<file path="src/rtl/ila_capture_ctrl_pkg.sv">
// ila_capture_ctrl_pkg: default widths and FSM state encoding for the ILA capture sequencer
package ila_capture_ctrl_pkg;
  localparam int DEF_DATA_WIDTH = 8;
  localparam int DEF_ADDR_WIDTH = 4;
  localparam int DEF_HOLDOFF_WIDTH = 4;
  typedef enum logic [2:0] {
    IDLE    = 3'd0,
    FILL    = 3'd1,
    PRIMED  = 3'd2,
    HOLDOFF = 3'd3,
    READ    = 3'd4
  } state_t;
endpackage

</file>
<file path="src/rtl/ila_capture_ctrl_trig_match.sv">
// ila_capture_ctrl_trig_match: masked value compare with optional rising-edge qualification
module ila_capture_ctrl_trig_match
  import ila_capture_ctrl_pkg::*;
#(
  parameter int DATA_WIDTH = DEF_DATA_WIDTH
) (
  input  logic                  clk,
  input  logic                  rst_n,
  input  logic                  en,
  input  logic                  track,
  input  logic                  edge_mode,
  input  logic                  force_trig,
  input  logic [DATA_WIDTH-1:0] mask,
  input  logic [DATA_WIDTH-1:0] value,
  input  logic [DATA_WIDTH-1:0] data,
  output logic                  hit
);
  logic match, match_prev;
  assign match = ((data ^ value) & mask) == '0;
  assign hit = en & ((edge_mode ? match & ~match_prev : match) | force_trig);
  // match of the previously written sample, so data held across PRIMED entry is not a rise
  always_ff @(posedge clk or negedge rst_n)
    if (!rst_n) match_prev <= 1'b0;
    else match_prev <= track & match;
endmodule

</file>
<file path="src/rtl/ila_capture_ctrl.sv">
// ila_capture_ctrl: ILA capture sequencer - arm, circular fill, trigger, holdoff, oldest-first readout
module ila_capture_ctrl
  import ila_capture_ctrl_pkg::*;
#(
  parameter int DATA_WIDTH = DEF_DATA_WIDTH,
  parameter int ADDR_WIDTH = DEF_ADDR_WIDTH,
  parameter int HOLDOFF_WIDTH = DEF_HOLDOFF_WIDTH
) (
  input  logic                     clk,
  input  logic                     rst_n,
  input  logic                     i_arm,
  input  logic                     i_abort,
  input  logic                     i_force_trig,
  input  logic                     i_trig_edge,
  input  logic [DATA_WIDTH-1:0]    i_trig_mask,
  input  logic [DATA_WIDTH-1:0]    i_trig_value,
  input  logic [HOLDOFF_WIDTH-1:0] i_holdoff,
  input  logic [DATA_WIDTH-1:0]    i_data,
  output logic                     o_we,
  output logic [ADDR_WIDTH-1:0]    o_waddr,
  output logic [ADDR_WIDTH-1:0]    o_raddr,
  input  logic [DATA_WIDTH-1:0]    i_rdata,
  output logic                     o_valid,
  input  logic                     i_ready,
  output logic [DATA_WIDTH-1:0]    o_data,
  output logic                     o_last,
  output logic                     o_primed,
  output logic                     o_stopped,
  output logic [ADDR_WIDTH-1:0]    o_trig_addr,
  output logic                     o_done
);
  localparam logic [ADDR_WIDTH-1:0] ADDR_ONE = {{(ADDR_WIDTH-1){1'b0}}, 1'b1};
  localparam logic [HOLDOFF_WIDTH-1:0] HOLD_ONE = {{(HOLDOFF_WIDTH-1){1'b0}}, 1'b1};
  state_t state;
  logic [ADDR_WIDTH-1:0] fill_cnt, rd_cnt, waddr_next;
  logic [HOLDOFF_WIDTH-1:0] cnt;
  logic hit, fetch, last_write;
  assign waddr_next = o_waddr + ADDR_ONE;
  assign last_write = (state == PRIMED && hit && i_holdoff == '0) || (state == HOLDOFF && cnt == HOLD_ONE);
  ila_capture_ctrl_trig_match #(.DATA_WIDTH(DATA_WIDTH)) u_trig (
    .clk        (clk),
    .rst_n      (rst_n),
    .en         (state == PRIMED),
    .track      (state == FILL || state == PRIMED),
    .edge_mode  (i_trig_edge),
    .force_trig (i_force_trig),
    .mask       (i_trig_mask),
    .value      (i_trig_value),
    .data       (i_data),
    .hit        (hit)
  );
  // capture sequencer: pointers, holdoff count and readout register; fetch marks i_rdata valid for the pending address
  always_ff @(posedge clk or negedge rst_n)
    if (!rst_n) begin
      state <= IDLE;
      o_we <= 1'b0;
      o_waddr <= '0;
      o_raddr <= '0;
      o_valid <= 1'b0;
      o_data <= '0;
      o_last <= 1'b0;
      o_primed <= 1'b0;
      o_stopped <= 1'b0;
      o_trig_addr <= '0;
      o_done <= 1'b0;
      fill_cnt <= '0;
      rd_cnt <= '0;
      cnt <= '0;
      fetch <= 1'b0;
    end else begin
      o_done <= 1'b0;
      if (i_abort) begin
        state <= IDLE;
        o_we <= 1'b0;
        o_valid <= 1'b0;
        o_last <= 1'b0;
        fetch <= 1'b0;
      end else begin
        case (state)
          IDLE: if (i_arm) begin
            state <= FILL;
            o_we <= 1'b1;
            o_waddr <= '0;
            fill_cnt <= '0;
            o_primed <= 1'b0;
            o_stopped <= 1'b0;
          end
          FILL: begin
            o_waddr <= waddr_next;
            fill_cnt <= fill_cnt + ADDR_ONE;
            if (fill_cnt == '1) begin
              state <= PRIMED;
              o_primed <= 1'b1;
            end
          end
          PRIMED: begin
            o_waddr <= waddr_next;
            if (hit) begin
              state <= HOLDOFF;
              o_trig_addr <= o_waddr;
              cnt <= i_holdoff;
            end
          end
          HOLDOFF: begin
            o_waddr <= waddr_next;
            cnt <= cnt - HOLD_ONE;
          end
          READ: if (fetch) begin
            o_data <= i_rdata;
            o_valid <= 1'b1;
            o_last <= rd_cnt == '1;
            rd_cnt <= rd_cnt + ADDR_ONE;
            o_raddr <= o_raddr + ADDR_ONE;
            fetch <= 1'b0;
          end else if (!o_valid) fetch <= 1'b1;
          else if (i_ready) begin
            o_valid <= 1'b0;
            o_last <= 1'b0;
            fetch <= ~o_last;
            if (o_last) begin
              state <= IDLE;
              o_done <= 1'b1;
              o_primed <= 1'b0;
              o_stopped <= 1'b0;
            end
          end
          default: state <= IDLE;
        endcase
        // final write of the capture (overrides HOLDOFF entry when holdoff is zero): freeze and point at oldest sample
        if (last_write) begin
          state <= READ;
          o_we <= 1'b0;
          o_stopped <= 1'b1;
          o_raddr <= waddr_next;
          rd_cnt <= '0;
          fetch <= 1'b0;
        end
      end
    end
endmodule

</file>
<file path="config.mk">
export PLATFORM = asap7
export DESIGN_NAME = ila_capture_ctrl
export DESIGN_NICKNAME = d
export VERILOG_FILES = /design/src/rtl/ila_capture_ctrl_pkg.sv /design/src/rtl/ila_capture_ctrl_trig_match.sv /design/src/rtl/ila_capture_ctrl.sv
export SDC_FILE = /design/constraint.sdc
export NUM_CORES = 1
export LEC_CHECK = 0
export ABC_AREA = 1
export ABC_CLOCK_PERIOD_IN_PS = 795
export BUFFER_PORTS_ARGS = -buffer_cell BUFx3_ASAP7_75t_R
export CAP_MARGIN = 0
export CORE_MARGIN = 1
export CORE_UTILIZATION = 40
export CORNER = TC
export CTS_CLUSTER_DIAMETER = 50
export DETAILED_ROUTE_END_ITERATION = 16
export PLACE_DENSITY_LB_ADDON = 0.12
export SLEW_MARGIN = 20
export SYNTH_ARGS = -nofsm -noshare
export SYNTH_HDL_FRONTEND = slang
export SYNTH_SLANG_ARGS = --single-unit
export TNS_END_PERCENT = 100
</file>
<file path="constraint.sdc">
# times in ps, capacitances in fF
create_clock -name clk -period 795 [get_ports clk]
set_clock_uncertainty 10 [all_clocks]
set_input_delay 159 -clock clk [delete_from_list [all_inputs] [get_ports clk]]
set_output_delay 159 -clock clk [all_outputs]
set_load 1 [all_outputs]
</file>
# [Word-level counts from Yosys, hierarchy flattened]
# Index checks and enable logic that the tools add are counted.
[totals] regBits=43 in_bits=43 out_inout_bits=26 word_cells=147
[classes] n_addsub=5 eq_ne=27 mux=57 bitwise=9 reduce_logical=33
[op_table] operator="2-to-1 mux 1 bit" n=34
[op_table] operator="2-to-1 mux 4 bit" n=8
[op_table] operator="2-to-1 mux 3 bit" n=9
[op_table] operator="inequality test 4 bit, second input constant" n=6
[op_table] operator="case mux 4 bit (2 select lines)" n=3
[op_table] operator="AND reduction 3 bit" n=7
[op_table] operator="nonzero test 3 bit" n=7
[op_table] operator="inequality test 3 bit, second input constant" n=6
[op_table] operator="adder 4 x 1 -> 4 bit, second input constant" n=4
[op_table] operator="AND reduction 8 bit" n=2
[op_table] operator="case mux 3 bit (5 select lines)" n=1
[op_table] operator="inequality test 2 bit, second input constant" n=6
[op_table] operator="nonzero test 2 bit" n=6
[op_table] operator="bitwise AND 8 bit" n=1
[op_table] operator="== test 4 bit, second input constant" n=2
[op_table] operator="zero test 8 bit" n=1
[op_table] operator="XOR 8 bit" n=1
[op_table] operator="AND reduction 7 bit" n=1
[op_table] operator="== test 3 x 2 -> 1 bit, second input constant" n=2
[op_table] operator="== test 4 x 1 -> 1 bit, second input constant" n=1
[op_table] operator="zero test 4 bit" n=1
[op_table] operator="inequality test 4 x 3 -> 1 bit, second input constant" n=1
[op_table] operator="subtractor 4 x 1 -> 4 bit, second input constant" n=1
[op_table] operator="bitwise AND 1 bit" n=3
[op_table] operator="12 further kinds" n=17

# [Longest topological paths before layout]
# Gate-level depths: netlist of run 1.
[logic_depth] word_depth=12 mapped_depth=11

# [Cells and area by module]
# A second synthesis of run 1 with hierarchy kept.
[unflattened] hier_cells=324 hier_area_um2=42.953
[modules_own_cells] mod="ila_capture_ctrl" instances=1 cells_each=293 area_each_um2=39.366 seq_area_each_um2=15.921
[modules_own_cells] mod="ila_capture_ctrl_trig_match" instances=1 cells_each=31 area_each_um2=3.587 seq_area_each_um2=0.379

# [Worst setup path after synthesis of run 1]
# OpenSTA, ideal clock, no wires.
[synth_timing] path_type="input -> register" from="input i_data[5]" to="register o_raddr[1]" t_arrival_ps=365.5 required_time_ps=762.0 path_slack_ps=396.5 path_stages=10 path_buffers=0 cell_sequence="XOR2x1 > NAND2x1 > NAND2x1 > NOR2x2 > NAND3x1 > AOI21x1 > AOI21x1 > AOI21x1 > OAI21x1 > NAND2x1"
[synth_via] elab_chain_cells=12 word_cells_on_any_way=14 cone_classes="2 x mux; 5 x bitwise; 7 x reduce/logical"
[synth_lines] item="start, declared" line="ila_capture_ctrl.sv:18" source="input logic [DATA_WIDTH-1:0] i_data,"
[synth_lines] item="XOR 8 bit (*)" line="ila_capture_ctrl_trig_match.sv:19" source="assign match = ((data ^ value) & mask) == '0;"
[synth_lines] item="bitwise AND 8 bit (*)" line="ila_capture_ctrl_trig_match.sv:19"
[synth_lines] item="zero test 8 bit (*)" line="ila_capture_ctrl_trig_match.sv:19"
[synth_lines] item="bitwise AND 1 bit" line="ila_capture_ctrl_trig_match.sv:20" source="assign hit = en & ((edge_mode ? match & ~match_prev : match) | force_trig);"
[synth_lines] item="2-to-1 mux 1 bit (*)" line="ila_capture_ctrl_trig_match.sv:20"
[synth_lines] item="OR 1 bit (*)" line="ila_capture_ctrl_trig_match.sv:20"
[synth_lines] item="bitwise AND 1 bit (*)" line="ila_capture_ctrl_trig_match.sv:20"
[synth_lines] item="logical AND 1 bit (*) (2 in a row)" line="ila_capture_ctrl.sv:39" source="assign last_write = (state == PRIMED && hit && i_holdoff == '0) || (state == HOLDOFF && cnt == HOLD_ONE);"
[synth_lines] item="logical OR 1 bit (*)" line="ila_capture_ctrl.sv:39"
[synth_lines] item="nonzero test 2 bit (no line)"
[synth_lines] item="AND reduction 3 bit (no line)"
[synth_lines] item="end signal, assigned" line="ila_capture_ctrl.sv:113" source="o_raddr <= o_raddr + ADDR_ONE;"
[synth_lines] item="end signal, assigned" line="ila_capture_ctrl.sv:134" source="o_raddr <= waddr_next;"
[synth_lines] item="end, declared" line="ila_capture_ctrl.sv:21" source="output logic [ADDR_WIDTH-1:0] o_raddr,"
# Every way passes the cells marked *; elsewhere a longest branch is shown, timed or not.
# A chain may end at the register's enable or synchronous reset.

# [Worst setup path in the final report of run 1]
[layout_timing] from="input i_data[2]" to="register o_raddr[1]"
# Same word-level chain as after synthesis.

==> flow_summary.ini, run 1 <==
[run_status]
status = completed

[finish]
antenna_cells = 0
multi_input_area_um2 = 21.04
fillers = 598
regArea_um2 = 16.30
finalNonFillerCells = 501
drive_above_1_share = 0.2693
nets = 469
area.growth.synth_to_final_pct = 25.14

[global_route]
grt_use_total = 0.06225
gr-total-overflow = 0
grt_pass1_vias = 2793
grt_pass1_wl_mm = 1.220
grt_max_degree = 44

[yosys]
synthMostInstantiatedCell = INVx1
async_flop_share = 1.000
seq_area_frac_synth = 0.4010
netlist_area_um2 = 40.65
synth.largest_area_cell = DFFASRHQNx1
post-synth-top-area-fraction = 0.4010
ys_ff_latch = 43
ys_top_cells_by_count = INVx1, DFFASRHQNx1, NOR2x1
synth-warning-count = 1
synth_cells = 314
synth.top_cells.by_area = DFFASRHQNx1, NOR2x1, NAND2x1
synth_ff_type = DFFASRHQNx1
syn_area_per_cell_um2 = 0.1295
ys_types = 32

[routing]
m2_length_um = 303
drt-initial-drc-count = 36
vias_per_cell = 5.667
wl_m4_um = 47
drt-total-wl_um = 716
highest_layer = M5
firstDrtPassIters = 4
routedWlPerCell_um = 1.429
wl_m3_um = 324
num_vias = 2839
drc_errors = 0
postRouteAntennaNets = 0

[worst_setup_path]
crit_required_ps = 820
r2r-end = o_raddr[0]
cp-end-kind = register
reg2regPathDepth = 5
critical_path.startpoint = i_data[2]
critPathMaxFanout = 7
criticalPathCategory = input pin to register
crit_path_end = o_raddr[1]
cp.arrival_ps = 400
startpoint_type = input pin
reg2reg_setup_slack_ps = 442
r2r_start = state[2]

[cts]
cts_tree = done
cts_root_buf = BUFx2
cts_setup_buffers = 0
cts.sinks = 43
clock_latency_ps = 54
cts_hold_buf = 0
cts_resized = 0
h-tree-depth = 2
clk_pin_slew_ps = 39
clock_path_buffers = 2
cts_made_buffers = 5

[job]
cap_violations = 0

[place]
dp_slack_ps = 357.3
gp_congestion = 0.5522
dp.cells = 493
dp_hpwl_um = 582.7
numPortBuffers = 68

[floorplan]
std_cell_rows = 37
die_h_um = 12.08
ios = 69
start_util = 0.4051
fp.dieW_um = 12.08
core_area_um2 = 100.3
dieArea_um2 = 145.9

[sta]
tightest_slew_ps = 179.4
fin_crit_ps = 374.7
max_freq_mhz = 2669
hold_viol_final = 0
fin_ws_ps = 420.3
rsz0062_at_grt = no
setup_viol = 0
post-route-period-util = 0.4713
drv_slew = 0
relSlewSlack = 0.4395
tns_ps = 0

[power_and_ir_drop]
p_leak_nw = 37.00
vdd_drop_max_mv = 1.554
p_per_area_mw_per_mm2 = 4262

[worst_hold_path]
hp-class = register to register
[placed cells by master (no fill, tap or decap), types with 12 or more instances in the layout]
master,n
AND3x1,12
AO21x1,29
BUFx3,68
DFFASRHQNx1,43
INVx1,62
NAND2x1,38
NOR2x1,39
OAI21x1,13
TIEHIx1,43
[critical path, stage by stage]
cell and delay, ps:
BUFx3 15, XOR2x1 27, NAND2x1 15, NAND2x1 14
NOR2x2 13, NAND3x1 14, AOI21x1 21, AOI21x1 32
AOI21x1 50, OAI21x1 23, NAND2x1 14
[worst min-delay path by stage]
stage / from / endpoint / slack (ps) / cells after the start
floorplan: rd_cnt[2] / rd_cnt[2] / 50 / 1
global placement: rd_cnt[2] / rd_cnt[2] / 53 / 1
detailed placement: rd_cnt[2] / rd_cnt[2] / 53 / 1
CTS: rd_cnt[2] / rd_cnt[2] / 51 / 1
global route: rd_cnt[2] / rd_cnt[2] / 54 / 1
finish: rd_cnt[2] / rd_cnt[2] / 51 / 1
[through the flow]
stage               power (mW)  area (um2)  hold slack [ps]  utilization
floorplan               0.1615       42.49            49.75            -
global placement        0.1843       50.16            52.73       0.4999
detailed placement      0.1848       50.16            52.97       0.4999
CTS                     0.2183       50.87            50.83       0.5070
global route            0.2259       50.87            54.00       0.5070
finish                  0.2168       50.87            50.74       0.5070
[registers in the layout (all words and copies together), names as in the netlist, 3 cells and up]
signal       flops
o_waddr          4
o_data           8
state            3
o_trig_addr      4
cnt              4
rd_cnt           4
fill_cnt         4
o_raddr          4
[area by class of cell]
class | count | share of cell area
well taps | 74 | 0.04242
inverters | 64 | 0.05560
flip-flops and latches | 43 | 0.3204
clock buffers | 8 | 0.01404
multi-input cells | 201 | 0.4136
tie cells | 43 | 0.03697
repair buffers | 68 | 0.1169
[power by group]
part | switching (mW) | total [mW] | internal [mW]
Combinational | 0.0515 | 0.101 | 0.0497
Clock | 0.0201 | 0.0342 | 0.0141
Sequential | 0.0132 | 0.0814 | 0.0682
Total | 0.0848 | 0.217 | 0.132
[per-layer routing]
metal | up-vias | global-route usage
M3 | 128 | 0.1126
M1 | 1162 | -
M6 | 0 | 0
M2 | 1498 | 0.1512
M7 | - | 0
M5 | 0 | 0.02655
M4 | 51 | 0.01783
[logic make-up after synthesis]
kind of cell | Yosys count | share of synthesized area
buffers and inverters | 69 | 0.08034
xor gates and xnor gates | 13 | 0.05273
other | 1 | 0.001076
DFF | 43 | 0.4010
and+or+nand+nor | 117 | 0.2773
AOI/OAI and AO/OA | 71 | 0.1876
Note: power is estimated with default switching activity, not from simulation.
==> run 2, diff against run 1 <==
--- a/config.mk
+++ b/config.mk
@@ -6,7 +6,7 @@
 export NUM_CORES = 1
 export LEC_CHECK = 0
 export ABC_AREA = 1
-export ABC_CLOCK_PERIOD_IN_PS = 795
+export ABC_CLOCK_PERIOD_IN_PS = 390
 export BUFFER_PORTS_ARGS = -buffer_cell BUFx3_ASAP7_75t_R
 export CAP_MARGIN = 0
 export CORE_MARGIN = 1
==> constraint.sdc (replaced) <==
# times in ps, capacitances in fF
create_clock -name clk -period 390 [get_ports clk]
set_clock_uncertainty 10 [all_clocks]
set_input_delay 78 -clock clk [delete_from_list [all_inputs] [get_ports clk]]
set_output_delay 78 -clock clk [all_outputs]
set_load 1 [all_outputs]
==> run 2 against run 1 <==
Net effect: wire length grew 0.70%; critical path depth shrank 3; setup slack lost 370 ps; global-route usage shrank 0.14 points; flip-flop and latch count is the same; first-iteration DRC count grew 100%; hold slack lost 26 ps; highest routed layer unchanged.
==> flow_summary.ini, run 2 (synthesis gave the netlist of run 1 again) <==
[run_status]
status = completed

[place]
numPortBuffers = 68
dpl_cell_area_um2 = 50.33
gp_congestion = 0.5437
dp_hpwl_um = 587

[floorplan]
std_cell_rows = 37
core_area_um2 = 100.3
fp.dieW_um = 12.08
ios = 69
die_h_um = 12.08
start_util = 0.4051
dieArea_um2 = 145.9

[sta]
setup_viol = 0
rsz0062_at_grt = no
post-route-period-util = 0.8608
hold_viol_final = 0
tightest_slew_ps = 139.9
fin_crit_ps = 335.7
tns_ps = 0
drv_slew = 0
timing.hold.ws_ps = 25.13
relSlewSlack = 0.5629
max_freq_mhz = 2979

[cts]
h-tree-depth = 2
cts_hold_buf = 0
cts_setup_buffers = 0
clk_pin_slew_ps = 37
cts_made_buffers = 5
cts_tree = done
cts_resized = 0
clock_path_buffers = 2
cts.sinks = 43
clock_latency_ps = 53
cts_root_buf = BUFx2

[power_and_ir_drop]
p_int_uw = 269.2
p_per_area_mw_per_mm2 = 8657
swShare = 0.3907
p_leak_nw = 37.41
p_sw_uw = 172.7
vdd_drop_max_mv = 2.655
pwr-share-comb = 0.467
p_total_uw = 441.9
p_seq_frac = 0.376
pwr-share-clk = 0.157

[finish]
regArea_um2 = 16.30
antenna_cells = 0
largest_register_ffs = 8
final_area_um2 = 51.04
drive_above_1_share = 0.2727
nets = 471
final_common_cell = BUFx3
area.growth.synth_to_final_pct = 25.57
layout_common_cells = BUFx3, INVx1, DFFASRHQNx1, TIEHIx1, NOR2x1
top_register = o_data
multi_input_area_um2 = 21.04
fillers = 564

[worst_setup_path]
startpoint_type = register
critPathMaxFanout = 8
crit_required_ps = 419
cp-end-kind = register
reg2regPathDepth = 8
criticalPathCategory = register to register
cp.arrival_ps = 365

[routing]
vias_per_cell = 5.783
drt-total-wl_um = 721
postRouteAntennaNets = 0
routedWlPerCell_um = 1.433
drt-initial-drc-count = 73
firstDrtPassIters = 4
drc_errors = 0
num_vias = 2909

[global_route]
grt_pass1_vias = 2789
grt_pass1_wl_mm = 1.185
grt_use_total = 0.06089
grt_max_degree = 44
gr-total-overflow = 0

[worst_hold_path]
hp-class = input pin to async pin

[job]
cap_violations = 0
[run 2: cell types whose count changed in the layout (fill, tap and decap cells not counted), sizes merged]
cell	previous run	this run
BUF	76	78
[run 2: cell type report]
| type | instances | share of cell area |
|---|---|---|
| Multi-Input combinational cell | 201 | 0.4122 |
| Sequential cell | 43 | 0.3193 |
| Timing Repair Buffer | 70 | 0.1200 |
| Inverter | 64 | 0.05541 |
| Tap cell | 74 | 0.04227 |
| Tie cell | 43 | 0.03685 |
| Clock buffer | 8 | 0.01400 |
[run 2: power by group through the flow]
stage	registers (mW)	logic [mW]	clock network, mW
after floorplan	0.164	0.165	0
after global routing	0.169	0.218	0.0746
after CTS	0.167	0.208	0.0711
final	0.166	0.206	0.0692
after detailed placement	0.170	0.207	0
after global placement	0.170	0.205	0
[run 2: worst paths after layout]
| check | start | endpoint | slack (ps) |
|---|---|---|---|
| min in group clk | i_rdata[3] | o_data[3] | 27 |
| max in group asynchronous | rst_n | cnt[0] | 306 |
| min reg2reg | rd_cnt[2] | rd_cnt[2] | 51 |
| max | state[2] | state[1] | 54 |
| min | rst_n | o_data[6] | 25 |
| max reg2reg | state[2] | state[1] | 54 |
[run 2: per-layer routing]
layer  global-route usage  up-vias  wire length (um)
M2                 0.1416     1567               295
M7                      0        -                 0
M4                0.02026       50                53
M3                 0.1126      126               329
M5                0.02655        0                43
M6                      0        0                 0
M1                      -     1166                 -
[run 2: through the flow]
| step | cells | worst slack, ps | util |
|---|---|---|---|
| CTS | 503 | 54.77 | 0.5087 |
| finish | 503 | 54.28 | 0.5087 |
| floorplan | 356 | 72.51 | - |
| global route | 503 | 45.56 | 0.5087 |
| detailed placement | 495 | 51.59 | 0.5016 |
| global placement | 495 | 55.23 | 0.5016 |
[run 2: worst max-delay path: stages (launching register included)]
cell	delay, ps
DFFASRHQNx1	96
INVx1	35
AND3x1	35
INVx1	17
AO21x1	20
AND4x1	35
OA21x2	31
AND2x2	22
OA21x2	20
==> run 3, diff against run 2 <==
--- a/config.mk
+++ b/config.mk
@@ -15,6 +15,7 @@
 export CTS_CLUSTER_DIAMETER = 50
 export DETAILED_ROUTE_END_ITERATION = 16
 export PLACE_DENSITY_LB_ADDON = 0.12
+export REMOVE_ABC_BUFFERS = 1
 export SLEW_MARGIN = 20
 export SYNTH_ARGS = -nofsm -noshare
 export SYNTH_HDL_FRONTEND = slang
==> run 3 against run 2 <==
Net effect: cell count down 0.20%; critical path depth unchanged; setup slack better by 1.1 ps; largest power group unchanged.
==> flow_summary.ini, run 3 (synthesis gave the netlist of run 1 again) <==
[worst_setup_path]
reg2regPathDepth = 8
critPathMaxFanout = 8
criticalPathCategory = register to register
crit_required_ps = 419
reg2reg_setup_slack_ps = 55
cp-end-kind = register
r2r-end = state[1]
startpoint_type = register
cp.arrival_ps = 364
r2r_start = state[2]

[routing]
firstDrtPassIters = 4
drt-total-wl_um = 727
num_vias = 2905
postRouteAntennaNets = 0
routedWlPerCell_um = 1.448
drc_errors = 0
vias_per_cell = 5.787
drt-initial-drc-count = 50

[floorplan]
fp.dieW_um = 12.08
core_area_um2 = 100.3
start_util = 0.4051
dieArea_um2 = 145.9
ios = 69
die_h_um = 12.08
std_cell_rows = 37

[worst_hold_path]
hp-class = input pin to register
hold_path_depth = 2
min_from = i_rdata[4]
hold_end = o_data[4]

[sta]
tightest_slew_ps = 132.1
relSlewSlack = 0.5873
setup_viol = 0
tns_ps = 0
post-route-period-util = 0.8580
max_freq_mhz = 2989
fin_crit_ps = 334.6
rsz0062_at_grt = no
hold_viol_final = 0
timing.hold.ws_ps = 25.33
drv_slew = 0

[place]
dp_hpwl_um = 593.6
numPortBuffers = 68
gp_congestion = 0.5354

[finish]
fillers = 573
largest_register_ffs = 8
area.growth.synth_to_final_pct = 25.07
layout_common_cells = BUFx3, INVx1, DFFASRHQNx1, TIEHIx1, NOR2x1
antenna_cells = 0
drive_above_1_share = 0.2710
top_register = o_data
final_common_cell = BUFx3
nets = 471

[global_route]
grt_busiest_layer = M2
grt_util_m4 = 0.02108
use_m3 = 0.1100
grt_pass1_vias = 2810
grt_pass1_wl_mm = 1.242
gr-total-overflow = 0
grt_max_degree = 44
grt_use_total = 0.06329
grtUsagem2 = 0.1586

[cts]
cts_made_buffers = 5
cts_hold_buf = 0
cts_setup_buffers = 0
cts_tree = done
cts_resized = 0
h-tree-depth = 2
cts_root_buf = BUFx2
clock_latency_ps = 54
clk_pin_slew_ps = 39
cts.sinks = 43
clock_path_buffers = 2

[power_and_ir_drop]
p_leak_nw = 37.11
p_per_area_mw_per_mm2 = 8463
vdd_drop_max_mv = 2.909
p_total_uw = 430.3

[run_status]
status = completed

[job]
cap_violations = 0
[run 3: changes by cell type in the layout (fill, tap and decap cells not counted)]
cell and delta:
BUFx2 -1, BUFx10 -1, INVx3 +1
[run 3: metrics by stage]
step                instances  setup slack (ps)  cell area, um2    util
floorplan                 351             71.90           42.05       -
global route              502             44.78           50.84  0.5067
finish                    502             55.39           50.84  0.5067
CTS                       502             55.98           50.84  0.5067
global placement          495             53.74           50.33  0.5016
detailed placement        495             51.76           50.33  0.5016
[run 3: worst max path at each step]
stage	start	end	slack (ps)	cells past startpoint
global route	state[2]	o_raddr[2]	45	8
finish	state[2]	state[1]	55	8
floorplan	i_data[5]	o_raddr[1]	72	10
CTS	state[2]	o_raddr[3]	56	8
global placement	i_trig_value[4]	o_raddr[2]	54	12
detailed placement	i_trig_value[4]	o_raddr[2]	52	12
[run 3: power breakdown]
group | switching (mW) | internal (mW) | leakage [nW]
logic | 0.106 | 0.101 | 29.6
clock network | 0.0404 | 0.0167 | 0.486
registers | 0.0271 | 0.139 | 7.06
total | 0.173 | 0.257 | 37.1
[run 3: cell type report]
class                   instances  area, um2  area share
repair buffers                 70      6.124      0.1204
well taps                      74      2.158     0.04244
inverters                      64      2.829     0.05564
clock inverters                 1    0.07290    0.001434
multi-input cells             201      21.04      0.4138
clock buffers                   6     0.4374    0.008603
tie cells                      43      1.881     0.03699
flip-flops and latches         43      16.30      0.3206
[run 3: per-layer routing]
layer,routed length (um),share of wire,vias to the layer above
M3,309,0.43,151
M7,0,0,-
M5,42,0.058,0
M6,0,0,0
M4,68,0.094,52
M2,307,0.42,1538
M1,-,-,1164
[run 3: critical path, cell delays in order (launching register included)]
cell and delay (ps):
DFFASRHQNx1 95, INVx1 34, AND3x1 34, INVx1 17, AO21x1 20, AND4x1 35
OA21x2 31, AND2x2 23, OA21x2 20
